File: src/rtl/lab_pkg.sv
// rtl/lab_pkg.sv - shared types, defaults and priority helper for the button front end
package lab_pkg;

  typedef enum logic [1:0] {IDLE, DB_PRESS, HELD, DB_REL} db_state_t;

  localparam int DB_TICKS_DEF = 16;
  localparam int N_BTN_MAX    = 32;

  // Highest set bit wins; callers zero-extend narrower button vectors.
  function automatic logic [N_BTN_MAX-1:0] onehot_msb(input logic [N_BTN_MAX-1:0] v);
    logic [N_BTN_MAX-1:0] r;
    r = '0;
    for (int i = 0; i < N_BTN_MAX; i++) begin
      if (v[i]) begin
        r    = '0;
        r[i] = 1'b1;
      end
    end
    return r;
  endfunction

endpackage

File: src/rtl/btn_sync.sv
// rtl/btn_sync.sv - N-bit two-flop synchroniser with synchronous reset
module btn_sync #(
  parameter int N = 4
) (
  input  logic         clk_pi,
  input  logic         rst_pi,
  input  logic [N-1:0] d_pi,
  output logic [N-1:0] q_po
);

  logic [N-1:0] r_meta;
  logic [N-1:0] r_sync;

  always_ff @(posedge clk_pi) begin
    if (rst_pi) begin
      r_meta <= '0;
      r_sync <= '0;
    end else begin
      r_meta <= d_pi;
      r_sync <= r_meta;
    end
  end

  assign q_po = r_sync;

endmodule

File: src/rtl/btn_op_debouncer.sv
// rtl/btn_op_debouncer.sv - debounces push-buttons and latches the accepted press as a one-hot opcode
module btn_op_debouncer
  import lab_pkg::*;
#(
  parameter int N_BTN    = 4,
  parameter int DB_TICKS = DB_TICKS_DEF,
  parameter int CNT_W    = 5
) (
  input  logic             clk_pi,
  input  logic             rst_pi,
  input  logic             clk_en_pi,
  input  logic [N_BTN-1:0] btn_pi,
  output logic [N_BTN-1:0] op_po,
  output logic             op_valid_po,
  output logic [N_BTN-1:0] press_pulse_po,
  output logic             busy_po
);

  localparam logic [CNT_W-1:0] CNT_LAST = CNT_W'(DB_TICKS - 1);

  logic [N_BTN-1:0]     w_s;
  logic [N_BTN-1:0]     w_s_oh;
  logic [N_BTN_MAX-1:0] w_oh_ext;
  logic                 w_unused_hi;

  db_state_t        r_state, w_state_nxt;
  logic [CNT_W-1:0] r_cnt, w_cnt_nxt;
  logic [N_BTN-1:0] r_cand, w_cand_nxt;
  logic             w_accept;
  logic [N_BTN-1:0] r_op;
  logic             r_valid;
  logic [N_BTN-1:0] r_pulse;

  btn_sync #(.N(N_BTN)) u_sync (
    .clk_pi (clk_pi),
    .rst_pi (rst_pi),
    .d_pi   (btn_pi),
    .q_po   (w_s)
  );

  assign w_oh_ext    = onehot_msb(N_BTN_MAX'(w_s));
  assign w_s_oh      = w_oh_ext[N_BTN-1:0];
  assign w_unused_hi = ^w_oh_ext;

  always_comb begin
    w_state_nxt = r_state;
    w_cnt_nxt   = r_cnt;
    w_cand_nxt  = r_cand;
    w_accept    = 1'b0;
    case (r_state)
      IDLE: begin
        if (w_s != '0) begin
          w_cand_nxt  = w_s_oh;
          w_cnt_nxt   = '0;
          w_state_nxt = DB_PRESS;
        end
      end
      DB_PRESS: begin
        // A changed candidate beats a coincident tick; IDLE re-picks it.
        if (w_s_oh != r_cand) begin
          w_cnt_nxt   = '0;
          w_state_nxt = IDLE;
        end else if (clk_en_pi) begin
          if (r_cnt == CNT_LAST) begin
            w_accept    = 1'b1;
            w_cnt_nxt   = '0;
            w_state_nxt = HELD;
          end else begin
            w_cnt_nxt = r_cnt + 1'b1;
          end
        end
      end
      HELD: begin
        if (w_s == '0) begin
          w_cnt_nxt   = '0;
          w_state_nxt = DB_REL;
        end
      end
      DB_REL: begin
        if (w_s != '0) begin
          w_cnt_nxt   = '0;
          w_state_nxt = HELD;
        end else if (clk_en_pi) begin
          if (r_cnt == CNT_LAST) begin
            w_cnt_nxt   = '0;
            w_state_nxt = IDLE;
          end else begin
            w_cnt_nxt = r_cnt + 1'b1;
          end
        end
      end
      default: begin
        w_cnt_nxt   = '0;
        w_state_nxt = IDLE;
      end
    endcase
  end

  always_ff @(posedge clk_pi) begin
    if (rst_pi) begin
      r_state <= IDLE;
      r_cnt   <= '0;
      r_cand  <= '0;
      r_op    <= '0;
      r_valid <= 1'b0;
      r_pulse <= '0;
    end else begin
      r_state <= w_state_nxt;
      r_cnt   <= w_cnt_nxt;
      r_cand  <= w_cand_nxt;
      r_pulse <= w_accept ? r_cand : '0;
      if (w_accept) begin
        r_op    <= r_cand;
        r_valid <= 1'b1;
      end
    end
  end

  assign op_po          = r_op;
  assign op_valid_po    = r_valid;
  assign press_pulse_po = r_pulse;
  assign busy_po        = (r_state != IDLE);

endmodule

File: config.mk
export PLATFORM = asap7
export DESIGN_NAME = btn_op_debouncer
export DESIGN_NICKNAME = d
export VERILOG_FILES = /design/src/rtl/lab_pkg.sv /design/src/rtl/btn_sync.sv /design/src/rtl/btn_op_debouncer.sv
export SDC_FILE = /design/constraint.sdc
export NUM_CORES = 1
export LEC_CHECK = 0
export ABC_CLOCK_PERIOD_IN_PS = 970
export BUFFER_PORTS_ARGS = -buffer_cell BUFx3_ASAP7_75t_R
export CORE_UTILIZATION = 50
export CORNER = WC
export DETAILED_ROUTE_END_ITERATION = 8
export GPL_ROUTABILITY_DRIVEN = 0
export GPL_TIMING_DRIVEN = 0
export PLACE_DENSITY = 0.82
export SLEW_MARGIN = 20
export SYNTH_ARGS = -nofsm -noshare
export SYNTH_HDL_FRONTEND = slang
export SYNTH_SLANG_ARGS = --single-unit
File: constraint.sdc
# times in ps, capacitances in fF
create_clock -name clk_pi -period 970 [get_ports clk_pi]
set_clock_uncertainty 5 [all_clocks]
set_input_delay 48.5 -clock clk_pi [delete_from_list [all_inputs] [get_ports clk_pi]]
set_output_delay 48.5 -clock clk_pi [all_outputs]
set_load 5 [all_outputs]
File: asap7_excerpts/config.mk
# Excerpt of asap7/config.mk
# The design's config.mk overrides what is set with ?=.
export DONT_USE_CELLS          = *x1p*_ASAP7* *xp*_ASAP7*
export DONT_USE_CELLS          += SDF* ICG*
export IO_PLACER_H             ?= M4
export IO_PLACER_V             ?= M5
export MIN_ROUTING_LAYER       ?= M2
export MIN_CLK_ROUTING_LAYER   ?= M4
export MAX_ROUTING_LAYER       ?= M7
File: asap7_excerpts/tech.lef
# Excerpt of asap7/lef/asap7_tech_1x_201209.lef
LAYER M1
  TYPE ROUTING ;
  DIRECTION VERTICAL ;
  PITCH 0.036 ;
  WIDTH 0.018 ;
END M1
LAYER M2
  TYPE ROUTING ;
  DIRECTION HORIZONTAL ;
  WIDTH 0.018 ;
  PITCH 0.045 0.036 ;
END M2
LAYER M3
  TYPE ROUTING ;
  DIRECTION VERTICAL ;
  PITCH 0.036 ;
  WIDTH 0.018 ;
END M3
LAYER M4
  TYPE ROUTING ;
  DIRECTION HORIZONTAL ;
  PITCH 0.048 ;
  WIDTH 0.024 ;
END M4
LAYER M5
  TYPE ROUTING ;
  DIRECTION VERTICAL ;
  PITCH 0.048 ;
  WIDTH 0.024 ;
END M5
LAYER M6
  TYPE ROUTING ;
  DIRECTION HORIZONTAL ;
  PITCH 0.064 ;
  WIDTH 0.032 ;
END M6
LAYER M7
  TYPE ROUTING ;
  DIRECTION VERTICAL ;
  PITCH 0.064 ;
  WIDTH 0.032 ;
  TYPE ROUTING ;
  DIRECTION VERTICAL ;
END M7
# Excerpt of asap7/lef/asap7sc7p5t_28_R_1x_220121a.lef
SITE asap7sc7p5t
  CLASS CORE ;
  SIZE 0.054 BY 0.270 ;
END asap7sc7p5t
File: asap7_excerpts/setRC.tcl
# Excerpt of asap7/setRC.tcl
# Resistance in kohm and capacitance in fF, per um of wire. Final timing uses extracted values instead.
set_layer_rc -layer M2 -resistance 4.62311E-02 -capacitance 1.84542E-01
set_layer_rc -layer M3 -resistance 3.63251E-02 -capacitance 1.53955E-01
set_layer_rc -layer M4 -resistance 2.03083E-02 -capacitance 1.89434E-01
set_layer_rc -layer M5 -resistance 1.93005E-02 -capacitance 1.71593E-01
set_layer_rc -layer M6 -resistance 1.18619E-02 -capacitance 1.76146E-01
set_layer_rc -layer M7 -resistance 1.25311E-02 -capacitance 1.47030E-01
set_wire_rc -signal -resistance 3.23151E-02 -capacitance 1.73323E-01
set_wire_rc -clock -resistance 5.13971E-02 -capacitance 1.44549E-01
File: asap7_excerpts/cells.lib
/* Parts of the Liberty data used for synthesis and timing (excerpt, values as in the source). It
   holds, for a selection of cell families, the type with the most instances after synthesis of the
   first run. Some cells of the worst setup path after synthesis of the first run are included. Some
   of that path's arcs have their delay table, in full. Of an arc's conditions, only those that set
   its delay on the path are kept. Units and nominal conditions, the same in each file, are given
   once. Other cells, attributes and tables are omitted. */
/* asap7/lib/NLDM/asap7sc7p5t_INVBUF_RVT_SS_nldm_220122.lib.gz */
library (asap7sc7p5t_INVBUF_RVT_SS_nldm_211120) {
  delay_model : table_lookup;
  capacitive_load_unit (1,ff);
  leakage_power_unit : "1pW";
  time_unit : "1ps";
  voltage_unit : "1V";
  input_threshold_pct_fall : 50;
  input_threshold_pct_rise : 50;
  nom_temperature : 100;
  nom_voltage : 0.63;
  output_threshold_pct_fall : 50;
  output_threshold_pct_rise : 50;
  slew_lower_threshold_pct_fall : 10;
  slew_lower_threshold_pct_rise : 10;
  slew_upper_threshold_pct_fall : 90;
  slew_upper_threshold_pct_rise : 90;
  operating_conditions (PVT_0P63V_100C) {
    process : 1;
    temperature : 100;
    voltage : 0.63;
  }
  cell (INVx1_ASAP7_75t_R) {
    area : 0.04374;
    leakage_power () {
      value : 707.158;
    }
    pin (Y) {
      direction : output;
      function : "!A";
    }
    pin (A) {
      direction : input;
      capacitance : 0.578766;
    }
  }
}
/* asap7/lib/NLDM/asap7sc7p5t_SEQ_RVT_SS_nldm_220123.lib */
library (asap7sc7p5t_SEQ_RVT_SS_nldm_220123) {
  cell (DFFHQNx1_ASAP7_75t_R) {
    area : 0.2916;
    leakage_power () {
      value : 3148.24;
    }
    pin (QN) {
      direction : output;
      function : "IQN";
    }
    pin (CLK) {
      direction : input;
      capacitance : 0.446638;
    }
    pin (D) {
      direction : input;
      capacitance : 0.524726;
    }
    ff (IQN,IQNN) {
      clocked_on : "CLK";
      next_state : "!D";
    }
  }
}
/* asap7/lib/NLDM/asap7sc7p5t_SIMPLE_RVT_SS_nldm_211120.lib.gz */
library (asap7sc7p5t_SIMPLE_RVT_SS_nldm_211120) {
  lu_table_template (delay_template_7x7_x1) {
    variable_1 : input_net_transition;
    variable_2 : total_output_net_capacitance;
  }
  cell (AND2x2_ASAP7_75t_R) {
    area : 0.08748;
    pin (Y) {
      direction : output;
      function : "(A * B)";
      timing () {
        related_pin : "B";
        timing_sense : positive_unate;
        timing_type : combinational;
        cell_rise (delay_template_7x7_x1) {
          index_1 ("5, 10, 20, 40, 80, 160, 320");
          index_2 ("1.44, 2.88, 5.76, 11.52, 23.04, 46.08, 92.16");
          values ( \
            "27.9971, 33.6814, 43.6938, 62.556, 99.6417, 173.513, 321.044", \
            "29.6422, 35.3243, 45.3045, 64.2141, 101.282, 175.126, 322.664", \
            "32.8624, 38.5289, 48.544, 67.4141, 104.511, 178.392, 325.949", \
            "39.1545, 44.7979, 54.791, 73.6516, 110.788, 184.788, 332.309", \
            "48.3686, 54.1786, 64.3634, 83.3068, 120.4, 194.307, 341.884", \
            "61.0362, 67.081, 77.093, 96.362, 133.583, 207.427, 354.98", \
            "77.367, 84.0879, 94.6544, 113.627, 150.68, 225.064, 372.528" \
          );
        }
      }
    }
    pin (A) {
      direction : input;
      capacitance : 0.447496;
    }
    pin (B) {
      direction : input;
      capacitance : 0.490388;
    }
  }
  cell (NOR2x1_ASAP7_75t_R) {
    area : 0.08748;
    leakage_power () {
      value : 1352.53;
    }
    pin (Y) {
      direction : output;
      function : "(!A * !B)";
    }
    pin (A) {
      direction : input;
      capacitance : 0.940205;
    }
    pin (B) {
      direction : input;
      capacitance : 0.955654;
    }
  }
  cell (XNOR2x1_ASAP7_75t_R) {
    area : 0.17496;
    pin (Y) {
      direction : output;
      function : "(A * B) + (!A * !B)";
      timing () {
        related_pin : "B";
        timing_sense : negative_unate;
        timing_type : combinational;
        when : "!A";
        cell_fall (delay_template_7x7_x1) {
          index_1 ("5, 10, 20, 40, 80, 160, 320");
          index_2 ("0.72, 1.44, 2.88, 5.76, 11.52, 23.04, 46.08");
          values ( \
            "11.5597, 14.9299, 21.4359, 34.1605, 59.3431, 109.546, 209.801", \
            "12.9388, 16.3167, 22.8494, 35.5924, 60.7906, 110.98, 211.235", \
            "15.3787, 18.8451, 25.4133, 38.1568, 63.4359, 113.613, 213.869", \
            "19.0857, 23.1588, 30.4299, 43.3844, 68.5735, 118.877, 219.056", \
            "24.6043, 29.6265, 38.47, 53.2376, 79.3133, 129.68, 230.003", \
            "32.1035, 39.0608, 50.4393, 69.0288, 98.9852, 151.187, 251.568", \
            "42.1097, 51.5719, 67.3218, 91.5507, 128.742, 190.795, 295.236" \
          );
        }
      }
    }
    pin (A) {
      direction : input;
      capacitance : 1.3931;
    }
    pin (B) {
      direction : input;
      capacitance : 1.40192;
    }
  }
}
# Word level (Yosys, flattened, before mapping)
# Index checks and enable logic that the tools add are counted.
# Widths: inputs -> output; s select.
# word_totals
regBits	28
input_bits	7
out_inout_bits	10
wordCells	53
# classes
addsub	1
eq_ne	11
muxes	24
bitwise_logic	1
reduce_logical	8
# ops
cell	n
$mux 5	6
$pmux 5 s4	1
$mux 2	8
$mux 4	3
$ne 3x3->1 const B	4
$pmux 2 s4	1
$reduce_and 6->1	1
$add 5x1->5 const B	1
$eq 5x4->1 const B	1
$mux 1	5
$eq 2x2->1 const B	2
$logic_not 4->1	1
$ne 2x2->1 const B	2
$ne 4x4->1	1
$reduce_and 2->1	2
$reduce_bool 4->1	1
$eq 2x1->1 const B	1
$logic_not 2->1	1
$reduce_bool 2->1	1
$reduce_or 2->1	1
$not 1->1	1

# Longest topological paths before layout
# Gate-level depths: netlist of the first run.
# logic_depth
depth_word	9
depth_mapped	8

# Cells and area by module
# A second synthesis of the first run with hierarchy kept.
# hier_totals
cells_unflattened	135
area_unflattened_um2	18.735
# modules_own_cells
module	instances	cells_per_inst	area_each_um2	seq_area_each_um2
btn_op_debouncer	1	114	15.207	5.832
btn_sync	1	21	3.528	2.333

# Worst setup path after synthesis of the first run
# No wires, ideal clock.
# synth_path
path_kind	reg2reg
from	register u_sync.r_sync[3] (netlist: u_sync.q_po[3])
to	register r_cnt[3]
setup_ps	28.1
t_arrival_ps	400.2
required_ps	936.9
slack_ps	536.7
path_stages_with_launch	7
path_cell_list	DFFHQNx1 > AND4x2 > XNOR2x1 > AO21x1 > OR4x2 > XOR2x2 > AND2x2
# synth_between
elab_chain_len	4
# synth_lines
element	line	text
start, declared	btn_sync.sv:12	logic [N-1:0] r_sync;
start signal, assigned	btn_sync.sv:20	r_sync <= r_meta;
$mux 4	lab_pkg.sv:14	if (v[i]) begin
$ne 4x4->1	btn_op_debouncer.sv:60	if (w_s_oh != r_cand) begin
$mux 5	btn_op_debouncer.sv:60	
$pmux 5 s4	btn_op_debouncer.sv:50	case (r_state)
end signal, assigned	btn_op_debouncer.sv:109	r_cnt <= w_cnt_nxt;
end, declared	btn_op_debouncer.sv:27	logic [CNT_W-1:0] r_cnt, w_cnt_nxt;
# Several ways; a longest one is shown, not always the timed one.
# A chain may end at the register's enable or synchronous reset.

# Final worst setup path of the first run
# Ends and elaborated chain as after synthesis.

# Cells and area after synthesis of the first run, for the excerpt's cell types
# synth_cells_by_type
cell_type	n	total_area_um2
DFFHQNx1	28	8.165
INVx1	18	0.787
NOR2x1	15	1.312
AND2x2	8	0.700
XNOR2x1	1	0.175
types not in the excerpt (23)	55	6.138
all cells	125	17.277

# Slew, load and delay along the worst setup path after synthesis of the first run
# No wires, ideal clock.
# synth_path_start
path_kind	reg2reg
launch_clock_arrival_ps	0.0
# synth_arcs
cell_type	arc	edges	input_transition_ps	fanout	output_load_fF	cell_delay_ps
DFFHQNx1	CLK to QN	rise to rise	0.0	5	3.77	93.8
AND4x2	A to Y	rise to rise	70.7	5	4.25	79.0
XNOR2x1	B to Y	rise to fall	46.9	2	1.45	24.3
AO21x1	A2 to Y	fall to fall	31.3	3	2.37	45.6
OR4x2	D to Y	fall to fall	31.0	3	1.88	77.4
XOR2x2	B to Y	fall to rise	30.5	1	0.49	52.8
AND2x2	B to Y	rise to rise	13.6	1	0.52	27.2
# synth_capture
t_arrival_ps	400.2
required_ps	936.9
slack_ps	536.7

==> flow_summary.json, run 1 <==
{
  "crit_slowest_cell": "DFFHQNx1",
  "pin_count": 17,
  "internal_power_uw": 34.0,
  "yosysMostFrequentCell": "DFFHQNx1",
  "synth_nets": 132,
  "pwr-share-seq": 0.623,
  "holdWs_ps": 2.14,
  "dp.final_hpwl_um": 177,
  "ys.flop_type": "DFFHQNx1",
  "gr-total-overflow": 0,
  "multiInputGateArea_um2": 7.73,
  "clock_power_share": 0.213,
  "synth_largest_area_cell": "DFFHQNx1",
  "cts_root_buffer": "BUFx2",
  "wirelength_um": 221,
  "fin_setup_tns_ps": 0,
  "ys_warn_count": 1,
  "ys_ff_latch": 28,
  "fmax_mhz": 2180,
  "leakagePower_nw": 259,
  "grt_max_degree": 15,
  "power_density_nw_per_um2": 2250,
  "hold_viol": 0,
  "fillers": 177,
  "synth_top_cells_by_count": "DFFHQNx1 (28), INVx1 (18), NOR2x1 (15)",
  "yosysUniqueCellTypes": 28,
  "die_w_um": 7.88,
  "slew_violations": 0,
  "cts_resized": 0,
  "finalSetupViolations": 0,
  "worst-slew-pin-transition_ps": 88.2,
  "n_antenna_cell": 0,
  "hold_class": "input pin to flip-flop",
  "synth_area_um2": 17.3,
  "relSlewSlack": 0.724,
  "synthCells": 125,
  "cts_sinks": 28,
  "final_area_um2": 20.4,
  "synth_area_leaders": "DFFHQNx1 (47%), NOR2x1 (7.6%), INVx1 (4.6%)",
  "finalNetCount": 157,
  "rr_worst_depth": 6,
  "m3_usage": 0.101,
  "regArea_um2": 8.16,
  "combPwrFrac": 0.163,
  "required_ps": 1023,
  "fin_util": 0.617,
  "synth_top_area_frac": 0.473,
  "start_util": 0.522,
  "drive_gt1_frac": 0.365,
  "switching_share": 0.255,
  "num_vias": 1011,
  "insertion_delay_ps": 75,
  "async_reset_ff_frac": 0,
  "start_kind": "flip-flop",
  "ir_drop_mv": 1.59,
  "rsz0062_at_grt": "no",
  "cts_max_level": 1,
  "wl_per_cell_um": 1.16,
  "avgSynthCellArea_um2": 0.138,
  "ant_nets": 0,
  "dieArea_um2": 62.1,
  "use_m4": 0.0250,
  "grt-busiest-layer": "M3",
  "use_m2": 0.0937,
  "fin_crit_ps": 459,
  "dpl-instance-area_um2": 19.9,
  "syn_to_final_growth_pct": 18.1,
  "crit_fanout": 5,
  "grt_usage": 0.0489,
  "cts_tree": "done",
  "end_kind": "flip-flop",
  "port-buffer-count": 16,
  "drtPass1Iterations": 2,
  "drc": 0,
  "min_period_over_period": 0.473,
  "die_h_um": 7.88,
  "clockBufferDepth": 2,
  "grt_pass1_wl_um": 378,
  "max_cap_violations": 0,
  "cts_buffers": 3,
  "drt_iter0_drc": 26,
  "ys_seq_area_frac": 0.473,
  "grt_pass1_vias": 976,
  "num_rows": 21,
  "criticalPathCategory": "flip-flop to flip-flop",
  "path_cells": "AND4x2, XNOR2x1, AO21x1, OR4x2, XOR2x2, AND2x2",
  "cp.arrival_ps": 512,
  "status": "completed",
  "worstHoldPathCells": 3,
  "clk_pin_slew_worst_paths_ps": 68,
  "viasPerCell": 5.32,
  "critPathMaxStageDelay_ps": 117,
  "p_switching_uw": 11.7,
  "core_um2": 33.1
}
==> layer usage <==
metal,wire [um],vias to the layer above
M1,-,448
M2,81,507
M3,107,45
M4,25,9
M5,6,2
M6,0,0
M7,0,-
==> worst max-delay path: cells and delay by family (launching register included) <==
| family | cells | cell delay, ps |
|---|---|---|
| AO/OA/AOI/OAI | 1 | 48 |
| XOR/XNOR | 2 | 81 |
| flip-flops | 1 | 117 |
| AND/OR/NAND/NOR | 3 | 191 |
==> stage by stage <==
step           std cells  worst slack (ps)  power, mW
2_1_floorplan        125               537     0.0358
3_3_place_gp         183               523     0.0370
3_5_place_dp         183               522     0.0371
4_1_cts              190               511     0.0463
5_1_grt              190               496     0.0473
6_report             190               511     0.0460
==> cell type report <==
| type | instances | area share |
|---|---|---|
| timing repair buffer | 20 | 0.0829 |
| sequential | 28 | 0.400 |
| tap | 42 | 0.0600 |
| clock buffer | 3 | 0.0107 |
| multi-input combinational | 73 | 0.379 |
| buffer | 6 | 0.0293 |
| inverter | 18 | 0.0386 |
==> timing repair <==
action,CTS,global route
setup buffers,0,0
hold buffers,4,0
hold endpoints to repair,4,0
==> cells in the final DEF, fill, tap and decap left out, types with 2 or more instances in the layout <==
| cell type | Yosys | final |
|---|---|---|
| OA21x2 | 3 | 3 |
| BUFx2 | 3 | 10 |
| OAI22x1 | 4 | 4 |
| NAND2x1 | 4 | 4 |
| DFFHQNx1 | 28 | 28 |
| OAI21x1 | 3 | 3 |
| XNOR2x2 | 2 | 2 |
| OR3x1 | 9 | 9 |
| OR2x2 | 2 | 2 |
| XOR2x2 | 2 | 2 |
| NOR2x1 | 15 | 15 |
| OA211x2 | 4 | 4 |
| BUFx6f | 2 | 2 |
| AND2x2 | 8 | 8 |
| AO22x1 | 2 | 2 |
| INVx1 | 18 | 18 |
| AND3x1 | 3 | 3 |
| AOI21x1 | 2 | 2 |
| BUFx3 | 1 | 17 |
| AO21x1 | 2 | 2 |
==> flip-flops by register name, indices dropped and copies added, names as in the netlist <==
| register | flops |
|---|---|
| r_cand | 4 |
| u_sync.r_meta | 4 |
| r_state | 2 |
| op_po | 4 |
| r_cnt | 5 |
| u_sync.q_po | 4 |
| press_pulse_po | 4 |
| op_valid_po | 1 |
==> power groups by stage <==
| stage | Combinational, mW | Sequential [mW] | Clock, mW |
|---|---|---|---|
| final | 0.00751 | 0.0287 | 0.00981 |
| after global routing | 0.00789 | 0.0288 | 0.0106 |
| after CTS | 0.00756 | 0.0287 | 0.0100 |
| after detailed placement | 0.00732 | 0.0298 | 0 |
| after global placement | 0.00723 | 0.0298 | 0 |
| after floorplan | 0.00614 | 0.0297 | 0 |
==> worst paths after layout <==
kind	startpoint	endpoint	slack [ps]
setup / recovery	u_sync.q_po[3]	r_cnt[3]	511
hold / removal	rst_pi	r_cnt[2]	2
hold reg to reg	u_sync.r_meta[2]	u_sync.q_po[2]	65
setup reg to reg	u_sync.q_po[3]	r_cnt[3]	511
==> cells by family (layout without fill, tap and decap cells) <==
group	count (synthesis)	count (layout)	share of synthesized area
compound gates	21	21	0.149
xor+xnor	5	5	0.0473
buf+inv	24	47	0.0802
flops	28	28	0.473
simple gates	47	47	0.251
Power figures use the tool's default switching activity.
==> run 2: changes to the inputs <==
--- a/config.mk
+++ b/config.mk
@@ -5,14 +5,14 @@
 export SDC_FILE = /design/constraint.sdc
 export NUM_CORES = 1
 export LEC_CHECK = 0
-export ABC_CLOCK_PERIOD_IN_PS = 970
+export ABC_CLOCK_PERIOD_IN_PS = 375
 export BUFFER_PORTS_ARGS = -buffer_cell BUFx3_ASAP7_75t_R
 export CORE_UTILIZATION = 50
 export CORNER = WC
 export DETAILED_ROUTE_END_ITERATION = 8
 export GPL_ROUTABILITY_DRIVEN = 0
 export GPL_TIMING_DRIVEN = 0
-export PLACE_DENSITY = 0.82
+export PLACE_DENSITY = 0.85
 export SLEW_MARGIN = 20
 export SYNTH_ARGS = -nofsm -noshare
 export SYNTH_HDL_FRONTEND = slang
==> constraint.sdc (replaced) <==
# times in ps, capacitances in fF
create_clock -name clk_pi -period 375 [get_ports clk_pi]
set_clock_uncertainty 5 [all_clocks]
set_input_delay 18.75 -clock clk_pi [delete_from_list [all_inputs] [get_ports clk_pi]]
set_output_delay 18.75 -clock clk_pi [all_outputs]
set_load 5 [all_outputs]
==> flow_summary.json, run 2 (same netlist as run 1, synthesis figures left out) <==
{
  "p_switching_uw": 33.1,
  "min_period_over_period": 1.10,
  "wirelength_um": 262,
  "start_util": 0.522,
  "finalNetCount": 176,
  "num_vias": 1117,
  "drc": 0,
  "largest_reg_flops": 5,
  "crit_fanout": 4,
  "hold_class": "input pin to flip-flop",
  "grt_pass1_vias": 1145,
  "insertion_delay_ps": 77,
  "hold_viol": 0,
  "cp.arrival_ps": 469,
  "fin_util": 0.678,
  "pin_count": 17,
  "relSlewSlack": 0.718,
  "n_antenna_cell": 0,
  "max_cap_violations": 0,
  "rsz0062_at_grt": "yes",
  "status": "finished with violations",
  "crit_slowest_cell": "DFFHQNx1",
  "grt_usage": 0.0578,
  "end_kind": "flip-flop",
  "num_rows": 21,
  "dieArea_um2": 62.1,
  "drt_iter0_drc": 37,
  "fmax_mhz": 2410,
  "final_cell_mix": "DFFHQNx1 (28), BUFx2 (27), BUFx3 (19)",
  "grt_pass1_wl_um": 444,
  "finalSetupViolations": 16,
  "die_h_um": 7.88,
  "clk_pin_slew_worst_paths_ps": 69,
  "grt_max_degree": 16,
  "start_kind": "flip-flop",
  "violations": "negative setup slack",
  "cts_max_level": 1,
  "core_um2": 33.1,
  "fin_total_pwr_uw": 128,
  "ir_drop_mv": 4.36,
  "wl_per_cell_um": 1.25,
  "switching_share": 0.258,
  "drive_gt1_frac": 0.470,
  "path_cells": "BUFx3, NAND3x2, OR3x1, AO22x2, OA211x2, NOR2x2, BUFx6f, AND2x4",
  "fillers": 166,
  "clock_power_share": 0.235,
  "cts_root_buffer": "BUFx2",
  "cts_tree": "done",
  "critPathMaxStageDelay_ps": 100,
  "largest_register": "r_cnt",
  "pwr-share-seq": 0.576,
  "clockBufferDepth": 2,
  "fin_ws_ps": -39.3,
  "ant_nets": 0,
  "fin_crit_ps": 414,
  "cts_buffers": 3,
  "gr-total-overflow": 0,
  "critPathTopFamily": "simple AND/OR/NAND/NOR gates",
  "dp.final_hpwl_um": 185,
  "leakagePower_nw": 290,
  "internal_power_uw": 94.8,
  "criticalPathCategory": "flip-flop to flip-flop",
  "crit_buf_inv": 2,
  "power_density_nw_per_um2": 5720,
  "syn_to_final_growth_pct": 29.8,
  "port-buffer-count": 16,
  "final_common_cell": "DFFHQNx1",
  "slew_violations": 0,
  "worst-slew-pin-transition_ps": 90.2,
  "viasPerCell": 5.32,
  "combPwrFrac": 0.189,
  "die_w_um": 7.88,
  "required_ps": 430,
  "drtPass1Iterations": 3,
  "cts_sinks": 28
}
==> run 2: cell count changes in the layout (fill, tap and decap cells not counted), sizes merged <==
cell / before / now
BUF: 29 / 49
==> run 2: routing by layer <==
metal / track usage / wire length, um / up-vias
M1: - / - / 486
M2: 0.103 / 95 / 588
M3: 0.132 / 138 / 34
M4: 0.0243 / 21 / 9
M5: 0.0216 / 7 / 0
M6: 0 / 0 / 0
M7: 0 / 0 / -
==> run 2: power by group through the flow <==
stage               registers [mW]  clock network, mW  logic [mW]
global placement            0.0769                  0      0.0186
global route                0.0740             0.0320      0.0252
CTS                         0.0738             0.0308      0.0236
detailed placement          0.0770                  0      0.0189
floorplan                   0.0767                  0      0.0159
finish                      0.0738             0.0302      0.0242
==> run 2: final cells by class <==
cell class | instances | area [um2] | share of cell area
timing repair buffer | 42 | 3.48 | 0.155
multi-input combinational | 73 | 8.21 | 0.366
clock buffer | 4 | 0.335 | 0.0150
inverter | 18 | 0.787 | 0.0351
buffer | 3 | 0.219 | 0.00975
tap | 42 | 1.22 | 0.0546
sequential | 28 | 8.16 | 0.364
==> run 2: worst paths after layout <==
check	endpoint	startpoint	slack [ps]	cells after the start
worst min register to register	u_sync.q_po[2]	u_sync.r_meta[2]	64	1
worst max register to register	r_cnt[1]	u_sync.q_po[2]	-39	8
worst max-delay path	r_cnt[1]	u_sync.q_po[2]	-39	8
worst min-delay path	u_sync.r_meta[0]	btn_pi[0]	5	4
==> run 2: through the flow <==
stage                     hold WS, ps  worst slack [ps]  setup TNS, ps  cell area (um2)  cells
after global routing            0.927             -50.1           -667             22.4    210
after floorplan                  23.4             -56.2           -293             17.3    125
after CTS                       0.519             -37.0           -452             22.1    206
after global placement           47.1             -69.7           -452             19.9    183
final                            4.74             -39.3           -492             22.4    210
after detailed placement         47.5             -74.7           -521             19.9    183
==> run 2: repair_timing <==
| action | 4_1_cts | 5_1_grt |
|---|---|---|
| hold endpoints to repair | 15 | 2 |
| hold buffers | 11 | 2 |
| gates resized for setup | 11 | 0 |
| pin swaps | 15 | 11 |
| setup buffers | 11 | 2 |
| setup endpoints to repair | 15 | 16 |
==> run 2: worst register-to-register path: stages, from the launching register on <==
cell and delay (ps):
DFFHQNx1 100, BUFx3 42, NAND3x2 20, OR3x1 46, AO22x2 45, OA211x2 60, NOR2x2 26, BUFx6f 29
AND2x4 25
==> run 3: changes to the inputs <==
--- a/config.mk
+++ b/config.mk
@@ -10,9 +10,8 @@
 export CORE_UTILIZATION = 50
 export CORNER = WC
 export DETAILED_ROUTE_END_ITERATION = 8
-export GPL_ROUTABILITY_DRIVEN = 0
-export GPL_TIMING_DRIVEN = 0
-export PLACE_DENSITY = 0.85
+export GPL_ROUTABILITY_DRIVEN = 1
+export PLACE_DENSITY_LB_ADDON = 0.08
 export SLEW_MARGIN = 20
 export SYNTH_ARGS = -nofsm -noshare
 export SYNTH_HDL_FRONTEND = slang
==> flow_summary.json, run 3 (same netlist as run 1, synthesis figures left out) <==
{
  "drc": 0,
  "fin_ws_ps": -31.0,
  "hold_viol": 0,
  "place_congestion": 0.506,
  "viasPerCell": 5.09,
  "cts_root_buffer": "BUFx2",
  "fin_crit_ps": 406,
  "start_util": 0.522,
  "final_cell_mix": "BUFx2 (36), DFFHQNx1 (28), BUFx3 (20)",
  "fin_setup_tns_ps": -382,
  "max_cap_violations": 0,
  "start_kind": "flip-flop",
  "leakagePower_nw": 292,
  "die_w_um": 7.88,
  "worstHoldPathCells": 4,
  "die_h_um": 7.88,
  "required_ps": 421,
  "ant_nets": 0,
  "clk_pin_slew_worst_paths_ps": 66,
  "cts_tree": "done",
  "n_antenna_cell": 0,
  "pin_count": 17,
  "cts_sinks": 28,
  "core_um2": 33.1,
  "drt_iter0_drc": 30,
  "wl_per_cell_um": 1.14,
  "cts_buffers": 3,
  "num_vias": 1104,
  "path_cells": "BUFx3, NAND3x2, OR3x1, AO22x2, OR3x2, OR2x6, OAI22x1",
  "end_kind": "flip-flop",
  "largest_register": "r_cnt",
  "rr_worst_depth": 7,
  "port-buffer-count": 16,
  "violations": "negative setup slack",
  "relSlewSlack": 0.714,
  "num_rows": 21,
  "clockBufferDepth": 2,
  "grt_pass1_vias": 1069,
  "grt_usage": 0.0546,
  "grt_pass1_wl_um": 427,
  "crit_fanout": 4,
  "syn_to_final_growth_pct": 30.8,
  "slew_violations": 0,
  "status": "finished with violations",
  "cts_max_level": 1,
  "critPathMaxStageDelay_ps": 93,
  "final_common_cell": "BUFx2",
  "finalNetCount": 184,
  "top_layer": "M5",
  "dp.final_hpwl_um": 193,
  "largest_reg_flops": 5,
  "fmax_mhz": 2460,
  "rsz0062_at_grt": "yes",
  "hold_class": "input pin to flip-flop",
  "gr-total-overflow": 0,
  "routedLengthm2_um": 107,
  "dpl-instance-area_um2": 21.0,
  "drtPass1Iterations": 2,
  "criticalPathCategory": "flip-flop to flip-flop",
  "final_area_um2": 22.6,
  "wl_m3_um": 116,
  "insertion_delay_ps": 74,
  "dieArea_um2": 62.1,
  "wirelength_um": 247,
  "holdWs_ps": 6.64,
  "dr_wl_m4_um": 14,
  "power_density_nw_per_um2": 5400,
  "finalSetupViolations": 16,
  "grt_max_degree": 15,
  "worst-slew-pin-transition_ps": 91.5,
  "ir_drop_mv": 3.67,
  "crit_slowest_cell": "DFFHQNx1",
  "drive_gt1_frac": 0.491,
  "min_period_over_period": 1.08,
  "cp.arrival_ps": 452
}
==> run 3: changes by cell type in the layout (fill, tap and decap cells not counted), sizes merged <==
cell,change
BUF,+7
==> run 3: what timing repair did <==
action                                  CTS  global route
gates resized for setup                   1             4
setup buffers                             0             2
hold buffers                             12             1
pin swaps                                 1            13
endpoints found under the hold margin    14             1
endpoints found under the setup margin   16            16
==> run 3: per-stage QoR <==
stage	total power, mW	cells	util	setup slack [ps]
finish	0.122	217	0.683	-31.0
global route	0.126	217	0.683	-42.2
CTS	0.122	214	0.670	-31.1
detailed placement	0.0975	199	0.634	-21.8
global placement	0.0973	199	0.634	-15.7
floorplan	0.0925	125	-	-56.2
==> run 3: cell type report <==
| type | count | area (um2) |
|---|---|---|
| clock buffers | 3 | 0.219 |
| fillers | 158 | 10.5 |
| inverters | 18 | 0.802 |
| multi-input cells | 73 | 8.03 |
| flip-flops and latches | 28 | 8.16 |
| well taps | 42 | 1.22 |
| repair buffers | 53 | 4.16 |
==> run 3: metal layers <==
metal	vias up	global-route usage
M7	-	0
M6	0	0
M5	0	0.0223
M4	12	0.0208
M3	32	0.107
M2	559	0.118
M1	501	-
==> run 3: worst max-delay path: cells and delay by family (launching register included) <==
kind / cells / cell delay (ps)
AO/OA/AOI/OAI: 2 / 64
buffers and inverters: 1 / 43
flip-flops: 1 / 93
AND/OR/NAND/NOR: 4 / 177
==> run 3: power breakdown <==
part | total [mW] | switching, mW | internal (mW) | leakage, nW
clock network | 0.0250 | 0.0185 | 0.00652 | 2.83
registers | 0.0735 | 0.00173 | 0.0717 | 73.4
logic | 0.0236 | 0.0110 | 0.0124 | 216
==> run 3: final timing paths <==
check | startpoint | to | slack (ps)
max | u_sync.q_po[2] | op_po[2] | -31
min | btn_pi[2] | u_sync.r_meta[2] | 7
max reg2reg | u_sync.q_po[2] | op_po[2] | -31
min reg2reg | u_sync.r_meta[2] | u_sync.q_po[2] | 66
